**src/rtl/ifetch_align.sv**
```systemverilog
// Aligns 16/32-bit instructions out of 64-bit fetch lines; zero latency, split 32-bit words take one extra line.
// Latency: combinational from line/pc to instruction; a line-crossing 32-bit instruction completes when the next line lands.
// Backpressure: fet_stall freezes all state (outputs still follow inputs); redirect overrides stall. Macro RV16_EN enables compressed support.
module ifetch_align #(
    parameter logic [31:0] NOP_INSTR = 32'h0000_0013
) (
    input  logic        clk,
    input  logic        cpurst,
    input  logic        isram_cs_ff,
    input  logic [63:0] isram_rdata,
    input  logic [31:0] pc,
    input  logic        fet_stall,
    input  logic        redirect,
    output logic [31:0] rv32_instr,
    output logic        isrv16,
    output logic        instr_valid,
    output logic        fetch_misalign,
    output logic        instr_addr_err
);

    logic [63:0] line_q, line_d;
    logic        line_vld_q, line_vld_d;
    logic [63:0] cur_line;
    logic        have_line;

    logic        vld;
    logic [31:0] instr_raw;
    logic        rv16_raw;

    // Upper pc bits select the line in the fetch unit, never here.
    logic unused_pc;
    assign unused_pc = ^{pc[31:3], pc[0]};

    always_comb begin
        cur_line   = isram_cs_ff ? isram_rdata : line_q;
        have_line  = isram_cs_ff | line_vld_q;
        line_d     = line_q;
        line_vld_d = line_vld_q;
        if (isram_cs_ff && !fet_stall) begin
            line_d     = isram_rdata;
            line_vld_d = 1'b1;
        end
    end

    always_ff @(posedge clk) begin
        if (cpurst) begin
            line_q     <= '0;
            line_vld_q <= 1'b0;
        end else begin
            line_q     <= line_d;
            line_vld_q <= line_vld_d;
        end
    end

`ifdef RV16_EN
    typedef enum logic {RUN, SPLIT} state_t;

    state_t      state_q, state_d;
    logic [15:0] hi_q, hi_d;
    logic [15:0] low, high;
    logic [1:0]  nxt_hw;
    logic        is32;
    logic        at_edge;

    always_comb begin
        nxt_hw  = pc[2:1] + 2'd1;
        low     = cur_line[{pc[2:1], 4'b0000} +: 16];
        high    = cur_line[{nxt_hw, 4'b0000} +: 16];
        is32    = (low[1:0] == 2'b11);
        at_edge = (pc[2:1] == 2'b11);
    end

    always_ff @(posedge clk) begin
        if (cpurst) begin
            state_q <= RUN;
            hi_q    <= '0;
        end else begin
            state_q <= state_d;
            hi_q    <= hi_d;
        end
    end

    always_comb begin
        state_d = state_q;
        hi_d    = hi_q;
        if (redirect) begin
            state_d = RUN;
            hi_d    = '0;
        end else if (!fet_stall) begin
            case (state_q)
                RUN: begin
                    if (have_line && at_edge && is32) begin
                        state_d = SPLIT;
                        hi_d    = low;
                    end
                end
                SPLIT: begin
                    if (isram_cs_ff) state_d = RUN;
                end
                default: state_d = RUN;
            endcase
        end
    end

    always_comb begin
        vld            = 1'b0;
        instr_raw      = NOP_INSTR;
        rv16_raw       = 1'b0;
        fetch_misalign = 1'b0;
        instr_addr_err = 1'b0;
        if (!cpurst && !redirect) begin
            case (state_q)
                RUN: begin
                    if (have_line) begin
                        if (at_edge && is32) begin
                            fetch_misalign = 1'b1;
                        end else begin
                            vld       = 1'b1;
                            instr_raw = is32 ? {high, low} : {16'h0000, low};
                            rv16_raw  = ~is32;
                        end
                    end
                end
                SPLIT: begin
                    // The low half of the new line completes the held upper-line half.
                    if (isram_cs_ff) begin
                        vld       = 1'b1;
                        instr_raw = {isram_rdata[15:0], hi_q};
                    end
                end
                default: ;
            endcase
        end
    end
`else
    always_comb begin
        vld            = 1'b0;
        instr_raw      = NOP_INSTR;
        rv16_raw       = 1'b0;
        fetch_misalign = 1'b0;
        instr_addr_err = 1'b0;
        if (!cpurst) begin
            if (pc[1]) begin
                instr_addr_err = 1'b1;
            end else if (!redirect && have_line) begin
                vld       = 1'b1;
                instr_raw = pc[2] ? cur_line[63:32] : cur_line[31:0];
            end
        end
    end
`endif

    assign instr_valid = vld;
    assign rv32_instr  = vld ? instr_raw : NOP_INSTR;
    assign isrv16      = vld & rv16_raw;

endmodule

```
**config.mk**
```make
export PLATFORM = asap7
export DESIGN_NAME = ifetch_align
export DESIGN_NICKNAME = d
export VERILOG_FILES = /design/src/rtl/ifetch_align.sv
export SDC_FILE = /design/constraint.sdc
export NUM_CORES = 1
export LEC_CHECK = 0
export ABC_AREA = 1
export BUFFER_PORTS_ARGS = -buffer_cell BUFx4_ASAP7_75t_R
export CELL_PAD_IN_SITES_DETAIL_PLACEMENT = 1
export CELL_PAD_IN_SITES_GLOBAL_PLACEMENT = 2
export CORE_ASPECT_RATIO = 0.9
export CORE_MARGIN = 2
export CORE_UTILIZATION = 27
export CORNER = WC
export DETAILED_ROUTE_END_ITERATION = 8
export GPL_TIMING_DRIVEN = 0
export PLACE_DENSITY_LB_ADDON = 0.1
export SLEW_MARGIN = 10
export SYNTH_ARGS = -nofsm -noshare
export SYNTH_HDL_FRONTEND = slang
export SYNTH_SLANG_ARGS = --single-unit
```
**constraint.sdc**
```tcl
# times in ps, capacitances in fF
create_clock -name clk -period 300 [get_ports clk]
set_input_delay 30 -clock clk [delete_from_list [all_inputs] [get_ports clk]]
set_output_delay 30 -clock clk [all_outputs]
set_load 3 [all_outputs]
```
==> results of run 1 <==
-- kinds of logic (layout without fill, tap and decap cells) --
logic type / Yosys count / in the layout / synth area share, %
AO/OA/AOI/OAI: 251 / 251 / 47.15
AND/OR/NAND/NOR: 80 / 80 / 12.22
other: 1 / 2 / 0.07276
buffers and inverters: 54 / 242 / 9.023
flip-flops: 65 / 65 / 31.53
-- metal layers --
metal  share of wire (%)  vias up  GRT usage (%)  wire [um]
M2                    44     2631          14.17        794
M1                     -     1922              -          -
M5                   4.1        0          1.771         74
M6                     0        0              0          0
M4                   6.8       57          2.643        122
M7                     0        -              0          0
M3                    45      187          11.95        813
-- Yosys cell counts, types with 2 or more instances --
library cell	instances
NAND2x1_ASAP7_75t_R	2
NAND3x1_ASAP7_75t_R	4
OA21x2_ASAP7_75t_R	64
BUFx3_ASAP7_75t_R	14
DFFHQNx1_ASAP7_75t_R	65
BUFx6f_ASAP7_75t_R	9
AOI21x1_ASAP7_75t_R	123
BUFx4f_ASAP7_75t_R	12
BUFx2_ASAP7_75t_R	11
OAI21x1_ASAP7_75t_R	64
AND2x2_ASAP7_75t_R	35
NOR2x1_ASAP7_75t_R	38
INVx1_ASAP7_75t_R	4
-- how the worst min path moves through the flow --
stage | end | depth (start not counted) | slack, ps | startpoint
finish | line_q[33]$_SDFFE_PP0P_ | 3 | 10 | isram_rdata[33]
global route | line_q[40]$_SDFFE_PP0P_ | 3 | 0.1 | isram_rdata[40]
floorplan | line_q[0]$_SDFFE_PP0P_ | 1 | 47 | isram_rdata[0]
CTS | line_q[28]$_SDFFE_PP0P_ | 3 | 4 | isram_rdata[28]
detailed placement | line_q[20]$_SDFFE_PP0P_ | 2 | 86 | isram_rdata[20]
global placement | line_q[30]$_SDFFE_PP0P_ | 2 | 85 | isram_rdata[30]
-- area by class of cell --
cell class,count,area [um2],area share (%)
Clock inverter,1,0.07290,0.08839
Tie cell,2,0.08748,0.1061
Buffer,48,5.161,6.258
Inverter,6,0.3353,0.4066
Multi-Input combinational cell,331,35.88,43.50
Tap cell,102,2.974,3.606
Clock buffer,14,1.589,1.927
Timing Repair Buffer,173,17.42,21.12
Sequential cell,65,18.95,22.98
-- power breakdown --
part	total (uW)	switching (uW)	internal (uW)
clock	147	74.2	72.9
combinational	146	70.1	74.8
sequential	229	11.7	217
-- metrics by stage --
step	TNS [ps]	power, uW	utilization (%)	hold WS, ps
after floorplan	0	328.0	-	47.14
after global placement	-443.6	367.4	34.06	85.33
after detailed placement	-377.7	368.3	34.06	85.63
after CTS	-3173	529.1	38.10	4.475
after global routing	-3745	542.6	38.25	0.1204
final	-3120	522.3	38.25	9.732
-- flip-flops by register name, summed over array words and instances (netlist names) --
signal,count
line_vld_q,1
line_q,64
-- worst max-delay path, stage by stage (launching register included) --
cell,delay [ps]
DFFHQNx1_ASAP7_75t_R,96
NAND2x2_ASAP7_75t_R,33
NAND3x2_ASAP7_75t_R,20
BUFx3_ASAP7_75t_R,37
BUFx6f_ASAP7_75t_R,33
AOI21x1_ASAP7_75t_R,26
BUFx6f_ASAP7_75t_R,32
-- timing repair --
action,4_1_cts,5_1_grt
endpoints found under the hold margin,64,0
gates cloned,1,1
setup buffers,4,2
hold buffers,64,0
gates resized for setup,70,4
pin swaps,2,0
setup endpoints to repair,33,33
==> flow_metrics.env, run 1 <==
export IMPL_result_of_the_run="finished, violations left"
export IMPL_failing_checks="setup timing"
export IMPL_setup_worst_path_class="reg2out"
export IMPL_postRouteAntennaNets=0
export IMPL_worstReg2RegEnd="line_vld_q$_SDFFE_PP0P_"
export IMPL_synthArstFlopShare_pct=0
export IMPL_yosysUniqueCellTypes=19
export IMPL_gr_total_overflow=0
export IMPL_wl_per_cell_um=2.433
export IMPL_timing_final_crit_period_ps=400.9
export IMPL_drt_iter0_drc=45
export IMPL_avgViaCountPerCell=6.465
export IMPL_synth_main_ff_cell="DFFHQNx1_ASAP7_75t_R"
export IMPL_first_global_vias=4872
export IMPL_layout_setup_ws_ps=-100.9
export IMPL_grt_pass1_wl_mm=2.785
export IMPL_vdd_ir_drop_worst_v=0.001974
export IMPL_timing_final_crit_share_pct=133.6
export IMPL_power_leakage_uw=1.146
export IMPL_cp_end_kind="output pin"
export IMPL_reg2regPathDepth=2
export IMPL_gr_usage_all_layers_pct=6.263
export IMPL_worstReg2RegStart="line_vld_q$_SDFFE_PP0P_"
export IMPL_num_fill_cells=1313
export IMPL_layoutNonFillerInstCount=742
export IMPL_r2r_setup_slack_ps=127
export IMPL_drive_gt1_share_pct=53.28
export IMPL_critical_path_endpoint="rv32_instr[18]"
export IMPL_die_h_um=18.16
export IMPL_clockRootBuffer="BUFx4_ASAP7_75t_R"
export IMPL_dp_worst_slack_ps=-28.14
export IMPL_final_number_of_hold_violating_endpoints=0
export IMPL_detailedRoute_firstPassIterationCount=2
export IMPL_syn_inst=451
export IMPL_drt_total_wl_mm=1.805
export IMPL_dp_final_hpwl_mm=1.341
export IMPL_pwr_density_cell_nw_per_um2=6332
export IMPL_layout_commonest_cell="AOI21x1_ASAP7_75t_R"
export IMPL_cp_required_ps=270
export IMPL_routabilityCongestion=0.5230
export IMPL_worst_pin_slew_ps=94.68
export IMPL_timing_hold_worst_class="in2reg"
export IMPL_postPlaceCellArea_um2=73.44
export IMPL_fp_dieW_um=19.73
export IMPL_final_cell_mix="AOI21x1_ASAP7_75t_R (123), BUFx4_ASAP7_75t_R (81), BUFx2_ASAP7_75t_R (77)"
export IMPL_drv_cap=0
export IMPL_cts_max_level=3
export IMPL_dieArea_um2=358.2
export IMPL_ioPinCount=137
export IMPL_final_area_um2=82.48
export IMPL_skew_ps=0
export IMPL_core_region_um2=215.6
export IMPL_synth_top_cell_area_share_pct=31.53
export IMPL_insertedDiodeCount=0
export IMPL_clk_latency_ps=92
export IMPL_cts_sinks=65
export IMPL_route_detailed_drc=0
export IMPL_floorplan_rows=51
export IMPL_post_synth_cell_area_avg_um2=0.1333
export IMPL_register_bit_total_from_synthesis=65
export IMPL_startpoint="line_vld_q$_SDFFE_PP0P_"
export IMPL_clk_path_buf_depth=2
export IMPL_start_kind="flop"
export IMPL_yosysWarningCount=1
export IMPL_synth_sequential_area_ratio_pct=31.53
export IMPL_clkTransAtPathRegs_ps=33
export IMPL_crit_fanout=5
export IMPL_fin_nets=737
export IMPL_io_buffer_count=101
export IMPL_cts_made_buffers=9
export IMPL_detailroute_via_count=4797
export IMPL_grt_setup_unrepaired="yes"
export IMPL_tritoncts="done"
export IMPL_syn2layout_area_growth_pct=37.21
export IMPL_drv_slew=0
export IMPL_most_area_hungry_cell_type_in_the_yosys_netlist="DFFHQNx1_ASAP7_75t_R"
export IMPL_max_freq_mhz=2494
export IMPL_crit_arrival_ps=371
export IMPL_timing_slew_headroom_pct=70.41
export IMPL_dpl_cell_count=655
export IMPL_initial_core_util_pct=27.88
export IMPL_post_synth_main_area_contributors="DFFHQNx1_ASAP7_75t_R (32%), AOI21x1_ASAP7_75t_R (24%), OAI21x1_ASAP7_75t_R (12%)"
export IMPL_combined_area_of_all_synthesized_cells_um2=60.11
export IMPL_setup_viol_count_final=33
export IMPL_grt_start_max_net_pins=11
(Power assumes the default switching activity.)
==> run 2: changes to the inputs <==
ABC_AREA = not set   (was 1)
==> run 2 against run 1 <==
The run still ends with setup timing unresolved. Global-route usage rose by 0.28 points. Worst hold slack got worse by 4.1 ps. Combinational power rose by 9%. Die area rose by 0.89%. Sequential power fell by 3%. Critical path depth fell by 1. Area after synthesis rose by 1.1%. Critical path type unchanged. Largest power group unchanged. Highest routed layer unchanged.
==> flow_metrics.env, run 2 <==
export IMPL_dp_final_hpwl_mm=1.435
export IMPL_dr_wl_m3_um=879
export IMPL_r2r_setup_slack_ps=46
export IMPL_layout_setup_ws_ps=-80.21
export IMPL_netlist_top_cells_count="OA211x2_ASAP7_75t_R (99), BUFx2_ASAP7_75t_R (93), AO21x1_ASAP7_75t_R (90), DFFHQNx1_ASAP7_75t_R (65), NAND2x1_ASAP7_75t_R (64)"
export IMPL_clk_path_buf_depth=2
export IMPL_xor_and_xnor_area_share_after_synthesis_pct=0
export IMPL_crit_fanout=3
export IMPL_final_area_um2=81.69
export IMPL_dieArea_um2=361.4
export IMPL_cts_sinks=65
export IMPL_hold_path_depth=4
export IMPL_ioPinCount=137
export IMPL_grt_setup_unrepaired="yes"
export IMPL_post_synth_main_area_contributors="DFFHQNx1_ASAP7_75t_R (31%), OA211x2_ASAP7_75t_R (19%), AO21x1_ASAP7_75t_R (13%)"
export IMPL_detailedRoute_firstPassIterationCount=4
export IMPL_combined_area_of_all_synthesized_cells_um2=60.80
export IMPL_syn2layout_area_growth_pct=34.36
export IMPL_post_synth_cell_area_avg_um2=0.1130
export IMPL_clkTransAtPathRegs_ps=35
export IMPL_insertedDiodeCount=0
export IMPL_grt_pass1_wl_mm=2.904
export IMPL_synthMostInstantiatedCell="OA211x2_ASAP7_75t_R"
export IMPL_slowest_stage="DFFHQNx1_ASAP7_75t_R"
export IMPL_timing_slew_headroom_pct=76.24
export IMPL_detailroute_via_count=5187
export IMPL_routedLengthm2_um=828
export IMPL_register_bit_total_from_synthesis=65
export IMPL_synth_top_cell_area_share_pct=31.18
export IMPL_slowest_delay_ps=89
export IMPL_drive_gt1_share_pct=62.39
export IMPL_layout_area_seq_um2=18.95
export IMPL_timing_final_crit_period_ps=380.2
export IMPL_synth_comb_area_leader="compound AO/OA/AOI/OAI gates"
export IMPL_final_cell_mix="BUFx2_ASAP7_75t_R (123), OA211x2_ASAP7_75t_R (99), AO21x1_ASAP7_75t_R (90)"
export IMPL_failing_checks="setup timing"
export IMPL_synth_simple_gate_area_share_pct=18.94
export IMPL_max_freq_mhz=2630
export IMPL_start_kind="flop"
export IMPL_cp_required_ps=270
export IMPL_routabilityCongestion=0.5244
export IMPL_gr_usage_all_layers_pct=6.539
export IMPL_reg_top3="line_q (64), line_vld_q (1)"
export IMPL_gr_total_overflow=0
export IMPL_min_to="line_vld_q$_SDFFE_PP0P_"
export IMPL_grt_start_max_net_pins=12
export IMPL_setup_worst_path_class="reg2out"
export IMPL_die_h_um=18.24
export IMPL_worstPathBufferInverterCount=3
export IMPL_power_leakage_uw=1.235
export IMPL_most_area_hungry_cell_type_in_the_yosys_netlist="DFFHQNx1_ASAP7_75t_R"
export IMPL_fin_total_pwr_uw=580.8
export IMPL_dpl_cell_count=746
export IMPL_cp_end_kind="output pin"
export IMPL_detailed_routed_wire_length_on_m4_um=145
export IMPL_drv_slew=0
export IMPL_syn_inst=538
export IMPL_vdd_ir_drop_worst_v=0.002282
export IMPL_layoutNonFillerInstCount=798
export IMPL_registers_top_by_ff_count="line_q"
export IMPL_yosysWarningCount=1
export IMPL_largest_register_ff_count=64
export IMPL_synth_sequential_area_ratio_pct=31.18
export IMPL_timing_final_crit_share_pct=126.7
export IMPL_route_detailed_drc=0
export IMPL_post_synth_fa_ha_maj_area_fraction_pct=0
export IMPL_drt_total_wl_mm=1.945
export IMPL_setup_viol_count_final=33
export IMPL_crit_arrival_ps=350
export IMPL_reg2regPathDepth=5
export IMPL_drt_iter0_drc=56
export IMPL_final_number_of_hold_violating_endpoints=0
export IMPL_yosysUniqueCellTypes=18
export IMPL_fin_nets=790
export IMPL_min_delay_start="cpurst"
export IMPL_avgViaCountPerCell=6.500
export IMPL_drv_cap=0
export IMPL_worstReg2RegEnd="line_q[41]$_SDFFE_PP0P_"
export IMPL_clk_latency_ps=92
export IMPL_first_global_vias=5195
export IMPL_timing_hold_worst_class="in2reg"
export IMPL_timing_critical_path_cells="AOI21x1 -> BUFx3 -> INVx3 -> OR3x1 -> BUFx6f"
export IMPL_cts_made_buffers=9
export IMPL_worst_pin_slew_ps=76.03
export IMPL_multi_input_comb_area_um2=31.23
export IMPL_io_buffer_count=103
export IMPL_synth_compound_gate_area_share_pct=32.33
export IMPL_dp_worst_slack_ps=-64.77
export IMPL_layout_commonest_cell="BUFx2_ASAP7_75t_R"
export IMPL_initial_core_util_pct=27.56
export IMPL_tritoncts="done"
export IMPL_clockRootBuffer="BUFx4_ASAP7_75t_R"
export IMPL_result_of_the_run="finished, violations left"
export IMPL_core_region_um2=220.6
export IMPL_floorplan_rows=52
export IMPL_postRouteAntennaNets=0
export IMPL_pwr_density_cell_nw_per_um2=7110
export IMPL_worst_path_dominant_cell_family="flip-flops"
export IMPL_skew_ps=0
export IMPL_postPlaceCellArea_um2=74.39
export IMPL_cts_max_level=3
export IMPL_wl_per_cell_um=2.437
export IMPL_fp_dieW_um=19.82
export IMPL_synth_main_ff_cell="DFFHQNx1_ASAP7_75t_R"
export IMPL_synthArstFlopShare_pct=0
export IMPL_num_fill_cells=1402
export IMPL_worstReg2RegStart="line_q[41]$_SDFFE_PP0P_"
run 2: power by group:
| part | total (uW) | internal [uW] | switching, uW |
|---|---|---|---|
| sequential | 223 | 217 | 6.18 |
| clock | 198 | 120 | 78.0 |
| combinational | 159 | 94.4 | 63.5 |
| total | 581 | 432 | 148 |
run 2: worst register-to-register path, delay by kind of cell (launching register included):
| kind | cells | stage delay, ps |
|---|---|---|
| simple gates | 1 | 17 |
| buf+inv | 3 | 94 |
| flops | 1 | 89 |
| compound gates | 1 | 40 |
run 2: kinds of logic (layout without fill, tap and decap cells):
family / after synthesis / count (layout)
flip-flops: 65 / 65
AO/OA/AOI/OAI: 191 / 191
AND/OR/NAND/NOR: 131 / 131
other: 1 / 2
buffers and inverters: 150 / 305
run 2: repair_timing:
item / CTS / global route
hold buffers: 2 / 0
gates cloned: 1 / 0
endpoints found under the hold margin: 1 / 0
setup buffers: 28 / 5
endpoints found under the setup margin: 33 / 33
gates resized for setup: 77 / 5
pin swaps: 40 / 23
run 2: worst max-delay path by stage:
stage / startpoint / cells past startpoint / endpoint
floorplan: pc[2] / 7 / rv32_instr[15]
global placement: isram_cs_ff / 7 / rv32_instr[12]
detailed placement: isram_cs_ff / 7 / rv32_instr[11]
CTS: line_vld_q$_SDFFE_PP0P_ / 5 / rv32_instr[0]
global route: line_q[35]$_SDFFE_PP0P_ / 5 / rv32_instr[3]
finish: line_vld_q$_SDFFE_PP0P_ / 5 / rv32_instr[0]
run 2: final cells by class:
type,instances,area share [%]
buffer,113,11.39
clock buffer,15,2.873
clock inverter,1,0.08924
inverter,37,2.070
multi-input combinational,322,38.23
sequential,65,23.20
tap,104,3.712
tie,2,0.1071
timing repair buffer,139,18.33
run 2: per-stage QoR:
stage	hold slack [ps]	TNS [ps]	util [%]
3_3_place_gp	57.50	-2416	33.72
2_1_floorplan	21.32	0	-
4_1_cts	0.2886	-2654	36.72
5_1_grt	0.9321	-2975	37.03
6_report	5.617	-2433	37.03
3_5_place_dp	58.50	-2493	33.72
run 2: per-layer routing:
metal / GRT usage (%) / share of wire [%] / up-vias
M5: 2.071 / 4.7 / 0
M4: 2.636 / 7.5 / 65
M2: 14.62 / 43 / 2810
M3: 12.61 / 45 / 252
M7: 0 / 0 / -
M1: - / - / 2060
M6: 0 / 0 / 0
==> run 3: changes to the inputs <==
PLACE_DENSITY = 0.75   (was not set)
PLACE_DENSITY_LB_ADDON = not set   (was 0.1)
==> run 3 against run 2 <==
Worst hold slack improved by 5.7 ps. Setup slack better by 1.9 ps. First-iteration DRC count up 70%. Final cell count grew 0.50%. The flow still finishes with violations (setup timing). Critical endpoint is now rv32_instr[10]. Combinational power is essentially flat. Largest cell class unchanged.
==> flow_metrics.env, run 3 (same netlist as run 2, synthesis figures left out) <==
export IMPL_routabilityCongestion=0.5279
export IMPL_max_freq_mhz=2643
export IMPL_drv_slew=0
export IMPL_min_delay_start="cpurst"
export IMPL_fp_dieW_um=19.82
export IMPL_final_number_of_hold_violating_endpoints=0
export IMPL_avgViaCountPerCell=6.569
export IMPL_wl_per_cell_um=2.444
export IMPL_worstReg2RegStart="line_q[58]$_SDFFE_PP0P_"
export IMPL_num_fill_cells=1394
export IMPL_startpoint="line_q[42]$_SDFFE_PP0P_"
export IMPL_largest_register_ff_count=64
export IMPL_gr_usage_all_layers_pct=6.601
export IMPL_cts_made_buffers=9
export IMPL_worstPathBufferInverterCount=1
export IMPL_first_global_vias=5265
export IMPL_slowest_delay_ps=87
export IMPL_failing_checks="setup timing"
export IMPL_postRouteAntennaNets=0
export IMPL_postPlaceCellArea_um2=74.39
export IMPL_drive_gt1_share_pct=62.61
export IMPL_clockRootBuffer="BUFx4_ASAP7_75t_R"
export IMPL_timing_critical_path_cells="NAND2x1 -> OA211x2 -> AO21x1 -> AND2x2 -> BUFx6f"
export IMPL_worst_path_dominant_cell_family="compound AO/OA/AOI/OAI gates"
export IMPL_timing_slew_headroom_pct=76.67
export IMPL_pwr_density_cell_nw_per_um2=6602
export IMPL_detailroute_via_count=5268
export IMPL_detailedRoute_firstPassIterationCount=4
export IMPL_slowest_stage="DFFHQNx1_ASAP7_75t_R"
export IMPL_reg_top3="line_q (64), line_vld_q (1)"
export IMPL_layout_setup_ws_ps=-78.30
export IMPL_fin_nets=794
export IMPL_initial_core_util_pct=27.56
export IMPL_route_detailed_drc=0
export IMPL_floorplan_rows=52
export IMPL_insertedDiodeCount=0
export IMPL_timing_final_crit_share_pct=126.1
export IMPL_layout_commonest_cell="BUFx2_ASAP7_75t_R"
export IMPL_drt_iter0_drc=95
export IMPL_syn2layout_area_growth_pct=33.28
export IMPL_grt_pass1_wl_mm=2.924
export IMPL_clk_path_buf_depth=2
export IMPL_grt_setup_unrepaired="yes"
export IMPL_setup_worst_path_class="reg2out"
export IMPL_result_of_the_run="finished, violations left"
export IMPL_io_buffer_count=103
export IMPL_die_h_um=18.24
export IMPL_registers_top_by_ff_count="line_q"
export IMPL_dp_final_hpwl_mm=1.444
export IMPL_core_region_um2=220.6
export IMPL_dp_worst_slack_ps=-65.49
export IMPL_cp_end_kind="output pin"
export IMPL_ioPinCount=137
export IMPL_drt_total_wl_mm=1.960
export IMPL_vdd_ir_drop_worst_v=0.001890
export IMPL_grt_start_max_net_pins=11
export IMPL_cts_max_level=3
export IMPL_power_leakage_uw=1.211
export IMPL_hold_path_depth=4
export IMPL_drv_cap=0
export IMPL_crit_fanout=2
export IMPL_worst_pin_slew_ps=74.64
export IMPL_worstSetupPathDepth=5
export IMPL_cp_required_ps=270
export IMPL_timing_final_crit_period_ps=378.3
export IMPL_reg2regPathDepth=5
export IMPL_start_kind="flop"
export IMPL_clk_latency_ps=93
export IMPL_final_area_um2=81.04
export IMPL_crit_arrival_ps=348
export IMPL_skew_ps=0
export IMPL_tritoncts="done"
export IMPL_final_cell_mix="BUFx2_ASAP7_75t_R (131), OA211x2_ASAP7_75t_R (99), AO21x1_ASAP7_75t_R (90)"
export IMPL_cts_sinks=65
export IMPL_r2r_setup_slack_ps=45
export IMPL_clkTransAtPathRegs_ps=32
export IMPL_setup_viol_count_final=33
export IMPL_dieArea_um2=361.4
export IMPL_gr_total_overflow=0
export IMPL_timing_hold_worst_class="in2reg"
[run 3: metal layers]
metal	track usage (%)	wire (um)	up-vias
M3	12.28	863	285
M1	-	-	2068
M2	14.48	802	2832
M7	0	0	-
M4	3.046	185	79
M6	0	0	0
M5	2.611	108	4
[run 3: through the flow]
step	power [uW]	setup TNS [ps]	cells	utilization, %	hold slack [ps]
after CTS	536.0	-2530	795	36.50	7.262
after global placement	377.1	-2386	746	33.72	59.92
final	535.0	-2384	802	36.73	11.35
after global routing	552.8	-2898	802	36.73	5.032
after detailed placement	378.8	-2413	746	33.72	60.24
after floorplan	337.2	0	539	-	21.32
[run 3: final timing paths]
check	endpoint
worst max-delay path	rv32_instr[10]
worst min-delay path	line_vld_q$_SDFFE_PP0P_
worst max register to register	line_q[58]$_SDFFE_PP0P_
worst min register to register	line_vld_q$_SDFFE_PP0P_
[run 3: cell type report]
class / count / area [um2] / area share [%]
tie: 2 / 0.08748 / 0.1080
clock inverter: 1 / 0.07290 / 0.08996
timing repair buffer: 143 / 15.08 / 18.60
clock buffer: 15 / 1.662 / 2.051
inverter: 37 / 1.677 / 2.069
sequential: 65 / 18.95 / 23.39
tap: 104 / 3.033 / 3.742
buffer: 113 / 9.302 / 11.48
multi-input combinational: 322 / 31.17 / 38.47
[run 3: what timing repair did]
| action | CTS | global route |
|---|---|---|
| setup buffers | 30 | 7 |
| gates resized for setup | 76 | 0 |
| hold endpoints to repair | 1 | 0 |
| cloned | 1 | 0 |
| setup endpoints to repair | 33 | 33 |
| pin swaps | 32 | 15 |
| hold buffers | 2 | 0 |
[run 3: worst min-delay path: cells and delay by family]
family	cells	cell delay, ps
buffers and inverters	3	85
AO/OA/AOI/OAI	1	11
[run 3: power by group]
part / internal, uW / leakage, uW / switching (uW)
clock network: 77.1 / 0.0291 / 74.5
registers: 217 / 0.180 / 6.27
logic: 94.8 / 1.00 / 63.9
